==> config.mk <==
export PLATFORM = asap7
export DESIGN_NAME = four2two_rr_enc
export DESIGN_NICKNAME = d
export VERILOG_FILES = /design/src/rtl/four2two_rr_enc.sv
export SDC_FILE = /design/constraint.sdc
export NUM_CORES = 1
export LEC_CHECK = 0
export BUFFER_PORTS_ARGS = -buffer_cell BUFx4_ASAP7_75t_R
export CAP_MARGIN = 20
export CORE_UTILIZATION = 58
export CORNER = TC
export CTS_BUF_LIST = BUFx16f_ASAP7_75t_R
export DETAILED_ROUTE_END_ITERATION = 8
export PLACE_DENSITY = 0.81
export SYNTH_ARGS = -nofsm -noshare
export SYNTH_HDL_FRONTEND = slang
export SYNTH_SLANG_ARGS = --single-unit
==> constraint.sdc <==
# times in ps, capacitances in fF
create_clock -name clk -period 315 [get_ports clk]
set_input_delay 63 -clock clk [delete_from_list [all_inputs] [get_ports clk]]
set_output_delay 63 -clock clk [all_outputs]
set_load 2 [all_outputs]
==> src/rtl/four2two_rr_enc.sv <==
// four2two_rr_enc: sequential 4-to-2 encoder with request latching and valid/ready output.
// Requests on d0..d3 are merged into a pending mask; each pending index is issued once on
// x1:x0, either round-robin (starting after the last served index) or fixed priority (d0 first).
// Ports:
//   clk, rst         clock (rising edge), asynchronous active-high reset
//   d0..d3           request lines, one request per high cycle
//   valid, ready     output handshake; transfer when valid && ready at a clock edge
//   x1, x0           encoded pending index (MSB, LSB)
//   dup              one-cycle registered pulse: request hit an index already pending
//   served_cnt       saturating count of completed handshakes
module four2two_rr_enc #(
    parameter bit          RR_EN = 1'b1,
    parameter int unsigned CNT_W = 8
) (
    input  logic             clk,
    input  logic             rst,
    input  logic             d0,
    input  logic             d1,
    input  logic             d2,
    input  logic             d3,
    input  logic             ready,
    output logic             valid,
    output logic             x0,
    output logic             x1,
    output logic             dup,
    output logic [CNT_W-1:0] served_cnt
);

    typedef enum logic {IDLE = 1'b0, HOLD = 1'b1} state_e;

    localparam logic [CNT_W-1:0] CNT_MAX = {CNT_W{1'b1}};

    state_e           state_q, state_d;
    logic [3:0]       pending_q, pending_d;
    logic [1:0]       ptr_q, ptr_d;
    logic [1:0]       x_q, x_d;
    logic             valid_q, valid_d;
    logic             dup_q, dup_d;
    logic [CNT_W-1:0] cnt_q, cnt_d;

    logic [3:0]       req;
    logic             fire;
    logic [3:0]       clr;
    logic [3:0]       rem;
    logic [1:0]       next_ptr;

    // First set bit of p, searching start, start+1, ... modulo 4.
    function automatic logic [1:0] sel_idx(input logic [3:0] p, input logic [1:0] start);
        logic [1:0] idx;
        logic [1:0] res;
        res = start;
        // Walk the search order backwards so the earliest hit is written last.
        for (int k = 3; k >= 0; k--) begin
            idx = start + 2'(k);
            if (p[idx]) begin
                res = idx;
            end
        end
        return res;
    endfunction

    // Next-state, pending-mask and output computation.
    always_comb begin
        state_d   = state_q;
        x_d       = x_q;
        valid_d   = valid_q;
        ptr_d     = ptr_q;
        cnt_d     = cnt_q;

        req       = {d3, d2, d1, d0};
        fire      = valid_q && ready;
        clr       = fire ? (4'b0001 << x_q) : 4'b0000;
        rem       = pending_q & ~clr;
        // A new request on the bit being served re-sets it, so it is issued again.
        pending_d = rem | req;
        dup_d     = |(req & rem);
        next_ptr  = x_q + 2'd1;

        case (state_q)
            IDLE: begin
                if (pending_q != 4'b0000) begin
                    x_d     = sel_idx(pending_q, RR_EN ? ptr_q : 2'd0);
                    valid_d = 1'b1;
                    state_d = HOLD;
                end
            end
            HOLD: begin
                if (ready) begin
                    if (cnt_q != CNT_MAX) begin
                        cnt_d = cnt_q + CNT_W'(1);
                    end
                    ptr_d = next_ptr;
                    // Back-to-back issue from the mask left after this transfer.
                    if (rem != 4'b0000) begin
                        x_d = sel_idx(rem, RR_EN ? next_ptr : 2'd0);
                    end else begin
                        valid_d = 1'b0;
                        state_d = IDLE;
                    end
                end
            end
            default: begin
                state_d = IDLE;
                valid_d = 1'b0;
            end
        endcase
    end

    // State and output registers.
    always_ff @(posedge clk or posedge rst) begin
        if (rst) begin
            state_q   <= IDLE;
            pending_q <= 4'b0000;
            ptr_q     <= 2'd0;
            x_q       <= 2'd0;
            valid_q   <= 1'b0;
            dup_q     <= 1'b0;
            cnt_q     <= '0;
        end else begin
            state_q   <= state_d;
            pending_q <= pending_d;
            ptr_q     <= ptr_d;
            x_q       <= x_d;
            valid_q   <= valid_d;
            dup_q     <= dup_d;
            cnt_q     <= cnt_d;
        end
    end

    assign valid      = valid_q;
    assign x0         = x_q[0];
    assign x1         = x_q[1];
    assign dup        = dup_q;
    assign served_cnt = cnt_q;

endmodule
# Word level (Yosys, flattened, before mapping)
# Index checks and enable logic that the tools add are counted.
# W data, S select, Z words.
# totals
inputBits,7
ff_bits,19
wordCells,79
out_inout_bits,12
# classes
shifts,1
reduce_logical,8
bitwise_logic,5
magnitude_cmp,8
muxes,37
add_sub_neg,8
n_eq_ne,5
# op_table
op,count
$lt A2 B3 Y1 const B,8
$mux W2,11
$bmux W1 S2,8
$mux W1,14
$reduce_and A3 Y1,3
$add A2 B2 Y2 const B,4
$add A8 B1 Y8 const B,1
$and A4 B4 Y4,2
$ne A8 B8 Y1 const B,1
$reduce_bool A4 Y1,2
$add A2 B1 Y2 const B,3
$ne A2 B2 Y1 const B,3
$mux W4,1
$not A4 Y4,1
$or A4 B4 Y4,1
$pmux W1 S2,2
$pmux W2 S2,1
$reduce_or A4 Y1,1
$shl A1 B2 Y4 const A,1
$ne A2 B1 Y1 const B,1
$reduce_and A2 Y1,1
$logic_and A1 B1 Y1,1
$not A1 Y1,1

# Longest topological paths before layout
# Gate-level depths: netlist of run 1.
# depth
word_depth,13
depth_mapped,7
depth_no_buf,6

# Worst setup path before layout of run 1
# OpenSTA, ideal clock, no wires.
# synth_path
kind,register to register
startpoint,register pending_q[1]
endpoint,register x_q[0]
synth_period_minus_slack_ps,275.7
stages_incl_launch_ff,7
arrival_ps,267.2
t_required_ps,306.5
setup_time_ps,8.5
path_buffers,0
setup_slack_ps,39.3
cell_sequence,DFFASRHQNx1 -> INVx1 -> OA211x2 -> OA211x2 -> OR4x1 -> AND5x1 -> OR4x1
# synth_between
elab_chain_cells,10
elab_cells_between_ends,34
classes_between,eq/ne (2); mux (28); bitwise (1); reduce/logical (3)
# synth_lines
item,line,text
"start, declared",34,"logic [3:0] pending_q, pending_d;"
"start signal, assigned",121,pending_q <= pending_d;
$and A4 B4 Y4,73,rem = pending_q & ~clr;
$bmux W1 S2,55,if (p[idx]) begin
$mux W1 (implied by the code),55,
$mux W2 (4 in series),55,
$mux W2,94,if (rem != 4'b0000) begin
$mux W2,88,if (ready) begin
$pmux W2 S2,79,case (state_q)
"end signal, assigned",115,x_q <= 2'd0;
"end signal, assigned",123,x_q <= x_d;
"end, declared",36,"logic [1:0] x_q, x_d;"
# Parallel ways exist; a longest one is shown, timed or not. The select of a mux whose other input is x is not followed.
# A chain may end at the register's enable or synchronous reset.

# Worst setup path in the final report of run 1
# layout_path
startpoint,register x_q[0]
endpoint,register x_q[0]
# layout_between
elab_chain_cells,13
elab_cells_between_ends,26
classes_between,add/sub (4); eq/ne (1); shift (1); mux (16); bitwise (2); reduce/logical (2)
# layout_lines
item
"parallel branches: the longest is 13 deep, another holds $add A2 B1 Y2"
# Parallel ways; which one is timed is not known. The select of a mux whose other input is x is not followed.

==> results of run 1 <==
==> power by group through the flow <==
stage / registers (W) / clock network (W) / logic [W]
floorplan: 0.000128 / 0 / 0.000238
global placement: 0.000136 / 0 / 0.000275
detailed placement: 0.000137 / 0 / 0.000280
CTS: 0.000136 / 0.0000946 / 0.000281
global route: 0.000137 / 0.0000968 / 0.000295
finish: 0.000136 / 0.0000944 / 0.000282
==> stage by stage <==
stage	worst slack (ps)	cells	utilization (%)	instance area, µm²	hold WS (ps)
2_1_floorplan	39.3	176	-	21.3	56.6
3_3_place_gp	30.7	233	72.1	24.1	59.5
3_5_place_dp	25.6	233	72.1	24.1	59.9
4_1_cts	25.6	237	75.1	25.1	55.0
5_1_grt	19.9	237	75.1	25.1	56.1
6_report	24.2	237	75.1	25.1	55.0
==> worst max path at each step <==
stage | start | end | slack (ps) | cells after the start
floorplan | pending_q[1] | x_q[0] | 39 | 6
global placement | x_q[0] | x_q[0] | 31 | 7
detailed placement | x_q[0] | x_q[0] | 26 | 7
CTS | x_q[0] | x_q[0] | 26 | 7
global route | x_q[0] | x_q[0] | 20 | 7
finish | x_q[0] | x_q[0] | 24 | 7
==> metal layers <==
metal	track usage, %	up-vias	share of wire [%]
M1	-	599	-
M2	19.0	891	36
M3	17.9	102	51
M4	2.27	18	8.7
M5	2.36	0	3.7
M6	0	0	0
M7	0	-	0
==> flip-flops by register name, indices dropped and copies added, names as in the netlist <==
name	count
pending_q	4
x_q	2
dup	1
ptr_q	2
valid	1
state_q	1
served_cnt	8
==> worst reg2reg max path: stages (launching register included) <==
cell	delay, ps
DFFASRHQNx1	59
BUFx6f	30
AND2x2	28
AO21x1	24
OA211x2	36
OR4x1	44
AND5x1	30
OR4x1	35
==> cell usage in the layout (no fill, tap or decap) <==
cell	instances
INVx1	20
DFFASRHQNx1	19
TIEHIx1	19
BUFx4	18
NAND2x1	12
AO21x1	11
OR2x2	9
AND2x2	9
AND3x1	8
OA21x2	6
OA211x2	6
OR3x1	5
OR4x1	5
XNOR2x2	5
NOR2x1	5
BUFx3	5
AND4x1	3
AO32x1	3
AO221x1	3
OAI21x1	3
AOI21x1	3
BUFx16f	3
AO22x1	2
INVx2	2
AOI22x1	2
BUFx6f	2
INVx6	1
OA31x2	1
AO31x2	1
OA22x2	1
AND5x1	1
OA222x2	1
NOR3x1	1
==> layout make-up <==
type	count	share of cell area (%)
clock buffers	3	3.84
clock inverters	1	0.174
inverters	22	4.24
multi-input cells	106	44.6
flip-flops and latches	19	28.7
well taps	42	4.88
tie cells	19	3.31
repair buffers	25	10.2
==> cell families (layout without fill, tap and decap cells) <==
logic type,after synthesis,after routing,share of synthesized area (%)
compound gates,43,43,24.8
xor+xnor,5,5,3.91
buf+inv,32,51,10.0
flops,19,19,35.2
other cells,1,19,0.214
simple gates,58,58,25.8
==> run_results.csv, run 1 <==
group,metric,value,unit
setup_path,crit_chain,"BUFx6f -> AND2x2 -> AO21x1 -> OA211x2 -> OR4x1 -> AND5x1 -> OR4x1",
yosys,async_reset_ff_share,100,%
yosys,synth_flop_cell,"DFFASRHQNx1",
power,power.total,0.000513,W
power,p_seq_share,26.6,%
cts,cts.reportedPaths.clkPinSlew,10,ps
placed_design,hpwl,303,µm
sta,finalCritPeriodShare,92.3,%
die,ios,19,
power,internal_power,0.000323,W
cts,cts_tree,"built",
setup_path,reg2reg_from,"x_q[0]",
layout,num_antenna_cells,0,
layout,seq_area,7.20,µm²
sta,maxSlewViolCount,0,
sta,tightest_slew,162,ps
cts,cts_hold_buf,0,
setup_path,worst_setup_path_end_kind,"register",
setup_path,worst_r2r_endpoint,"x_q[0]",
yosys,synth_top_area_cell,"DFFASRHQNx1",
sta,grt_setup_unrepaired,"no",
setup_path,cpMaxStageDelayCell,"DFFASRHQNx1",
power,p_sw_share,37.1,%
yosys,ys_seq_area_share,35.2,%
hold_path,min_path_cells,2,
cts,ctsHtreeMaxLevel,1,
yosys,avgSynthCellArea,0.130,µm²
setup_path,cp_max_fo,16,
setup_path,path_delay_family,"simple AND/OR/NAND/NOR gates",
hold_path,worstHoldStart,"d3",
sta,hold_viol,0,
power,p_comb_share,55.0,%
power,p_leak,19.4,nW
yosys,netlist_area,20.5,µm²
detailed_routing,wl_m3,205,µm
detailed_routing,vias,1610,
layout,nFillCells,183,
die,dieArea,63.1,µm²
job,drv_cap,0,
setup_path,arrival,322,ps
sta,setup_viol,0,
yosys,yosysUniqueCellTypes,32,
setup_path,worstRegToRegCells,7,
detailed_routing,wl_m4,35,µm
cts,cts.path.max_buffers,2,
setup_path,path_buf_inv,1,
power,peakVddDrop,13.4,mV
detailed_routing,drt_pre_antenna_iters,2,
cts,clkSinkCount,19,
setup_path,required,346,ps
sta,max_freq,3440,MHz
cts,clk_latency,36,ps
detailed_routing,drt_iter0_drc,33,
placed_design,numPortBuffers,18,
sta,skew,1.74,ps
detailed_routing,via_per_inst,6.79,
die,die_w,7.94,µm
sta,setup_tns,0,ps
sta,min_period,291,ps
grt,overflow,0,
detailed_routing,drt-m2-wl,144,µm
cts,cts_buffers,3,
detailed_routing,routed_wl,401,µm
setup_path,worstSetupPathType,"reg -> reg",
power,p_sw,0.000190,W
grt,grt_use_total,8.55,%
yosys,ys.warnings.count,1,
yosys,synthTopCellsByCount,"DFFASRHQNx1, INVx1, NAND2x1",
cts,cts_setup_buffers,0,
yosys,synth_area_leaders,"DFFASRHQNx1, NAND2x1, AO21x1",
layout,drive_above_1_share,35.9,%
run_status,status,"completed",
placed_design,place.gp.congestion,0.517,
detailed_routing,drc_errors,0,
layout,fin_nets,203,
hold_path,holdPathEnd,"pending_q[3]",
yosys,synthCells,158,
grt,grt_pass1_wl,672,µm
yosys,synth_top_area_share,35.2,%
die,start_util,61.4,%
cts,cts_root_buf,"BUFx16f",
hold_path,hold_path_class,"in -> reg",
layout,multiInputGateArea,11.2,µm²
cts,post_cts_resized,0,
grt,grt_pass1_vias,1530,
setup_path,regToRegSetupSlack,24,ps
power,power_density,20400,nW/µm²
detailed_routing,ant_nets,0,
sta,max-slew-margin-rel,49.3,%
die,fp.coreArea,33.4,µm²
grt,grt_max_degree,20,
detailed_routing,wl_per_cell,1.69,µm
setup_path,critPathLaunchType,"register",
yosys,synth_seq_cells,19,
die,die_height,7.94,µm
layout,syn_to_final_growth,22.4,%
die,rows,21,
setup_path,cpPeakStageDelay,59,ps
setup_path,path_common_cell,"OR4x1",
power,clkPwrFrac,18.4,%
Note: power is estimated with default switching activity, not from simulation.
==> run 2: changes to the inputs <==
==> config.mk (replaced) <==
export PLATFORM = asap7
export DESIGN_NAME = four2two_rr_enc
export DESIGN_NICKNAME = d
export VERILOG_FILES = /design/src/rtl/four2two_rr_enc.sv
export SDC_FILE = /design/constraint.sdc
export NUM_CORES = 1
export LEC_CHECK = 0
export CAP_MARGIN = 20
export CORE_UTILIZATION = 62
export CORNER = TC
export CTS_BUF_LIST = BUFx16f_ASAP7_75t_R
export DETAILED_ROUTE_END_ITERATION = 8
export DONT_BUFFER_PORTS = 1
export PLACE_DENSITY = 0.8
export SYNTH_ARGS = -nofsm -noshare
export SYNTH_HDL_FRONTEND = slang
export SYNTH_SLANG_ARGS = --single-unit
==> run 2 against run 1 <==
Core utilization increased by 1.3 points. Non-clock buffer count decreased by 16. Critical path depth is 1 lower. Global-route usage down 0.34 points. Worst setup slack worse by 2.6 ps. Flip-flop and latch count did not move. Register-to-register slack got worse by 3 ps. Hold slack lost 24 ps. Fmax decreased by 0.88%. Cell count is 7.6% lower. Largest power group unchanged.
==> run_results.csv, run 2 (same netlist as run 1, synthesis figures left out) <==
group,metric,value,unit
run_status,status,"completed",
layout,num_antenna_cells,0,
grt,grt_pass1_vias,1401,
die,ios,19,
layout,largest_reg_flops,8,
cts,cts_buffers,3,
sta,grt_setup_unrepaired,"no",
detailed_routing,via_per_inst,6.94,
layout,drive_above_1_share,30.7,%
cts,cts.reportedPaths.clkPinSlew,11,ps
sta,max_freq,3410,MHz
die,die_height,7.75,µm
sta,tightest_slew,154,ps
sta,maxSlewViolCount,0,
cts,cts_tree,"built",
sta,max-slew-margin-rel,51.8,%
setup_path,critPathLaunchType,"register",
layout,final_cell_mix,"INVx1, DFFASRHQNx1, TIEHIx1",
detailed_routing,wl_per_cell,1.73,µm
setup_path,worstSetupPathType,"reg -> reg",
setup_path,worst_setup_path_end_kind,"register",
grt,grt_max_degree,20,
cts,clkSinkCount,19,
sta,setup_viol,0,
grt,grt_use_total,8.20,%
power,power_density,20800,nW/µm²
detailed_routing,drt_pre_antenna_iters,3,
layout,fin_nets,187,
sta,min_period,293,ps
sta,skew,1.90,ps
sta,setup_tns,0,ps
placed_design,place.gp.congestion,0.505,
hold_path,hold_path_class,"in -> reg",
grt,grt_pass1_wl,621,µm
sta,worst_hold_slack,30.8,ps
detailed_routing,vias,1520,
placed_design,numPortBuffers,0,
die,fp.coreArea,30.6,µm²
layout,syn_to_final_growth,14.2,%
die,rows,20,
die,die_w,7.75,µm
detailed_routing,drc_errors,0,
setup_path,cpPeakStageDelay,81,ps
placed_design,placed_area,22.4,µm²
setup_path,cp_max_fo,7,
cts,cts_hold_buf,0,
die,dieArea,60.0,µm²
setup_path,required,346,ps
setup_path,cpMaxStageDelayCell,"DFFASRHQNx1",
sta,finalCritPeriodShare,93.1,%
power,power.total,0.000487,W
die,start_util,66.9,%
cts,clk_latency,37,ps
job,drv_cap,0,
detailed_routing,routed_wl,378,µm
power,p_leak,17.3,nW
layout,final_cell_area,23.4,µm²
detailed_routing,drt_iter0_drc,67,
cts,post_cts_resized,0,
setup_path,crit_chain,"INVx1 -> OA211x2 -> OA211x2 -> OR4x1 -> AND5x1 -> OR4x1",
cts,cts_setup_buffers,0,
cts,ctsHtreeMaxLevel,1,
detailed_routing,ant_nets,0,
cts,cts.path.max_buffers,2,
grt,overflow,0,
cts,cts_root_buf,"BUFx16f",
power,peakVddDrop,13.1,mV
placed_design,hpwl,288,µm
sta,hold_viol,0,
setup_path,arrival,324,ps
==> run 2: cell types whose count changed in the layout (fill, tap and decap cells not counted) <==
cell | previous run | this run
BUFx3 | 5 | 7
INVx1 | 20 | 19
BUFx4 | 18 | 0
INVx4 | 0 | 1
==> run 2: area by class of cell <==
cell class / instances / area, µm²
multi-input cells: 106 / 11.2
fillers: 148 / 7.22
flip-flops and latches: 19 / 7.20
well taps: 40 / 1.17
inverters: 22 / 1.06
clock buffers: 3 / 0.962
repair buffers: 9 / 0.904
tie cells: 19 / 0.831
clock inverters: 1 / 0.0875
==> run 2: power by group <==
| group | internal, W | switching (W) | leakage, nW | total [W] |
|---|---|---|---|---|
| clock | 0.0000675 | 0.0000313 | 1.64 | 0.0000988 |
| sequential | 0.000109 | 0.0000239 | 3.65 | 0.000133 |
| combinational | 0.000123 | 0.000132 | 12.0 | 0.000255 |
==> run 2: final timing paths <==
| check | cells past startpoint | start | slack [ps] | to |
|---|---|---|---|---|
| max | 6 | pending_q[2] | 22 | x_q[0] |
| max in group asynchronous | 1 | rst | 243 | valid |
| min reg2reg | 1 | served_cnt[7] | 60 | served_cnt[7] |
| max reg2reg | 6 | pending_q[2] | 22 | x_q[0] |
| min in group asynchronous | 1 | rst | 46 | x_q[1] |
| min | 1 | d3 | 31 | pending_q[3] |
==> run 2: routing by layer <==
| layer | global-route usage [%] | routed length (µm) | share of wire, % | vias up |
|---|---|---|---|---|
| M6 | 0 | 0 | 0 | 0 |
| M1 | - | - | - | 567 |
| M4 | 2.52 | 41 | 11 | 16 |
| M7 | 0 | 0 | 0 | - |
| M2 | 18.2 | 130 | 34 | 827 |
| M3 | 16.6 | 190 | 50 | 110 |
| M5 | 2.79 | 15 | 4.0 | 0 |
==> run 2: per-stage QoR <==
stage	instances	util [%]	setup WS, ps
2_1_floorplan	176	-	39.3
3_3_place_gp	215	73.0	30.8
3_5_place_dp	215	73.0	25.3
4_1_cts	219	76.4	24.3
5_1_grt	219	76.4	18.9
6_report	219	76.4	21.6
==> run 2: critical path: cells and delay by family, from the launching register on <==
family	cells	cell delay, ps
AO/OA/AOI/OAI	2	69
flip-flops	1	81
buffers and inverters	1	26
AND/OR/NAND/NOR	3	110
==> run 3: changes to the inputs <==
--- a/config.mk
+++ b/config.mk
@@ -6,12 +6,11 @@
 export NUM_CORES = 1
 export LEC_CHECK = 0
 export CAP_MARGIN = 20
-export CORE_UTILIZATION = 62
+export CORE_UTILIZATION = 34
 export CORNER = TC
-export CTS_BUF_LIST = BUFx16f_ASAP7_75t_R
+export CTS_BUF_LIST = BUFx8_ASAP7_75t_R
 export DETAILED_ROUTE_END_ITERATION = 8
 export DONT_BUFFER_PORTS = 1
-export PLACE_DENSITY = 0.8
 export SYNTH_ARGS = -nofsm -noshare
 export SYNTH_HDL_FRONTEND = slang
 export SYNTH_SLANG_ARGS = --single-unit
==> run 3 against run 2 <==
Combinational power is essentially flat. Count of clock-buffer cells in the layout is the same. Core utilization shrank 36 points. Clock skew grew 0.065 ps. Register-to-register slack lost 6 ps. Cell area grew 0.44%. Total power shrank 8.6%. Cell count grew 8.2%. Die area grew 59%. Sequential share of layout area shrank 0.13 points. Via count shrank 3.7%. Largest cell class unchanged. Largest power group unchanged.
==> run_results.csv, run 3 (same netlist as run 1, synthesis figures left out) <==
group,metric,value,unit
run_status,status,"completed",
die,rows,28,
power,power_density,18900,nW/µm²
cts,clkSinkCount,19,
detailed_routing,wl_m3,197,µm
cts,cts.path.max_buffers,2,
sta,maxSlewViolCount,0,
grt,grt_pass1_wl,628,µm
sta,setup_tns,0,ps
grt,grt_max_degree,20,
cts,cts_tree,"built",
hold_path,hold_path_class,"in -> reg",
layout,largest_reg_flops,8,
power,p_sw,0.000179,W
setup_path,regToRegSetupSlack,16,ps
die,dieArea,95.3,µm²
sta,worst_hold_slack,19.7,ps
detailed_routing,wl_per_cell,1.62,µm
cts,cts.reportedPaths.clkPinSlew,15,ps
setup_path,arrival,340,ps
die,die_height,9.76,µm
power,p_comb_share,56.6,%
sta,skew,1.97,ps
die,ios,19,
layout,drive_above_1_share,30.9,%
detailed_routing,ant_nets,0,
detailed_routing,wl_m4,33,µm
sta,hold_viol,0,
detailed_routing,drt_iter0_drc,15,
placed_design,place.gp.congestion,0.530,
layout,syn_to_final_growth,14.7,%
detailed_routing,drt-m2-wl,143,µm
die,die_w,9.76,µm
cts,cts_hold_buf,0,
sta,grt_setup_unrepaired,"no",
setup_path,critPathLaunchType,"register",
power,p_leak,16.6,nW
power,p_sw_share,40.3,%
detailed_routing,via_per_inst,6.18,
sta,max-slew-margin-rel,49.8,%
layout,layout.cells.most_common,"INVx1",
job,drv_cap,0,
grt,overflow,0,
setup_path,required,356,ps
cts,ctsHtreeMaxLevel,1,
layout,fin_nets,189,
die,start_util,35.1,%
sta,min_period,299,ps
die,fp.coreArea,58.4,µm²
cts,clk_latency,45,ps
grt,grt_pass1_vias,1307,
cts,cts_root_buf,"BUFx8",
sta,setup_viol,0,
layout,final_cell_mix,"INVx1, DFFASRHQNx1, TIEHIx1",
setup_path,worstSetupPathType,"reg -> reg",
cts,post_cts_resized,0,
layout,num_antenna_cells,0,
placed_design,hpwl,305,µm
setup_path,cp_max_fo,11,
detailed_routing,drt_pre_antenna_iters,3,
detailed_routing,vias,1464,
placed_design,numPortBuffers,0,
setup_path,worst_setup_path_end_kind,"register",
sta,tightest_slew,161,ps
sta,max_freq,3340,MHz
detailed_routing,routed_wl,384,µm
power,internal_power,0.000266,W
detailed_routing,drc_errors,0,
cts,cts_buffers,3,
grt,grt_use_total,5.11,%
power,peakVddDrop,3.23,mV
power,clkPwrFrac,12.8,%
power,p_seq_share,30.7,%
cts,cts_setup_buffers,0,
sta,finalCritPeriodShare,95.1,%
## run 3: cell count changes in the layout (fill, tap and decap cells not counted)
cell / change
BUFx16f: -3
BUFx3: +3
BUFx6f: -1
BUFx8: +3
INVx1: +1
INVx4: -1
## run 3: worst paths after layout
check	from	cells past startpoint	end
min reg2reg	served_cnt[7]	1	served_cnt[7]
max	x_q[0]	7	x_q[0]
max reg2reg	x_q[0]	7	x_q[0]
min in group asynchronous	rst	1	pending_q[3]
max in group asynchronous	rst	1	valid
min	d3	1	pending_q[3]
## run 3: final cells by class
| type | instances | area [µm²] |
|---|---|---|
| clock inverter | 1 | 0.0437 |
| timing repair buffer | 11 | 1.02 |
| tap | 56 | 1.63 |
| fill | 313 | 34.9 |
| sequential | 19 | 7.20 |
| inverter | 22 | 1.06 |
| clock buffer | 3 | 0.525 |
| tie | 19 | 0.831 |
| multi-input combinational | 106 | 11.2 |
## run 3: critical path, cell delays in order (launching register included)
cell	delay (ps)
DFFASRHQNx1	85
BUFx3	42
OR2x2	26
OA21x2	24
NOR2x1	17
OA222x2	40
AND2x2	22
OR4x1	36
## run 3: per-stage QoR
stage | utilization, % | total power, W | cell area [µm²] | instances | setup WS [ps]
detailed placement | 39.3 | 0.000390 | 22.9 | 233 | 16.8
global placement | 39.3 | 0.000390 | 22.9 | 233 | 18.6
floorplan | - | 0.000366 | 21.3 | 176 | 39.3
finish | 40.3 | 0.000445 | 23.5 | 237 | 15.6
global route | 40.3 | 0.000463 | 23.5 | 237 | 7.52
CTS | 40.3 | 0.000447 | 23.5 | 237 | 16.1
## run 3: metal layers
layer  up-vias  part of all wire, %  track usage [%]
M1         571                    -                -
M2         800                   37             10.5
M3          77                   51             10.9
M4          16                  8.6             2.32
M5           0                  2.6             1.01
M6           0                    0                0
M7           -                    0                0
## run 3: power by group through the flow
stage                     logic (W)  clock network [W]  registers (W)
after floorplan            0.000238                  0       0.000128
after global placement     0.000252                  0       0.000138
after detailed placement   0.000252                  0       0.000138
after CTS                  0.000252          0.0000575       0.000137
after global routing       0.000264          0.0000600       0.000139
final                      0.000252          0.0000568       0.000136
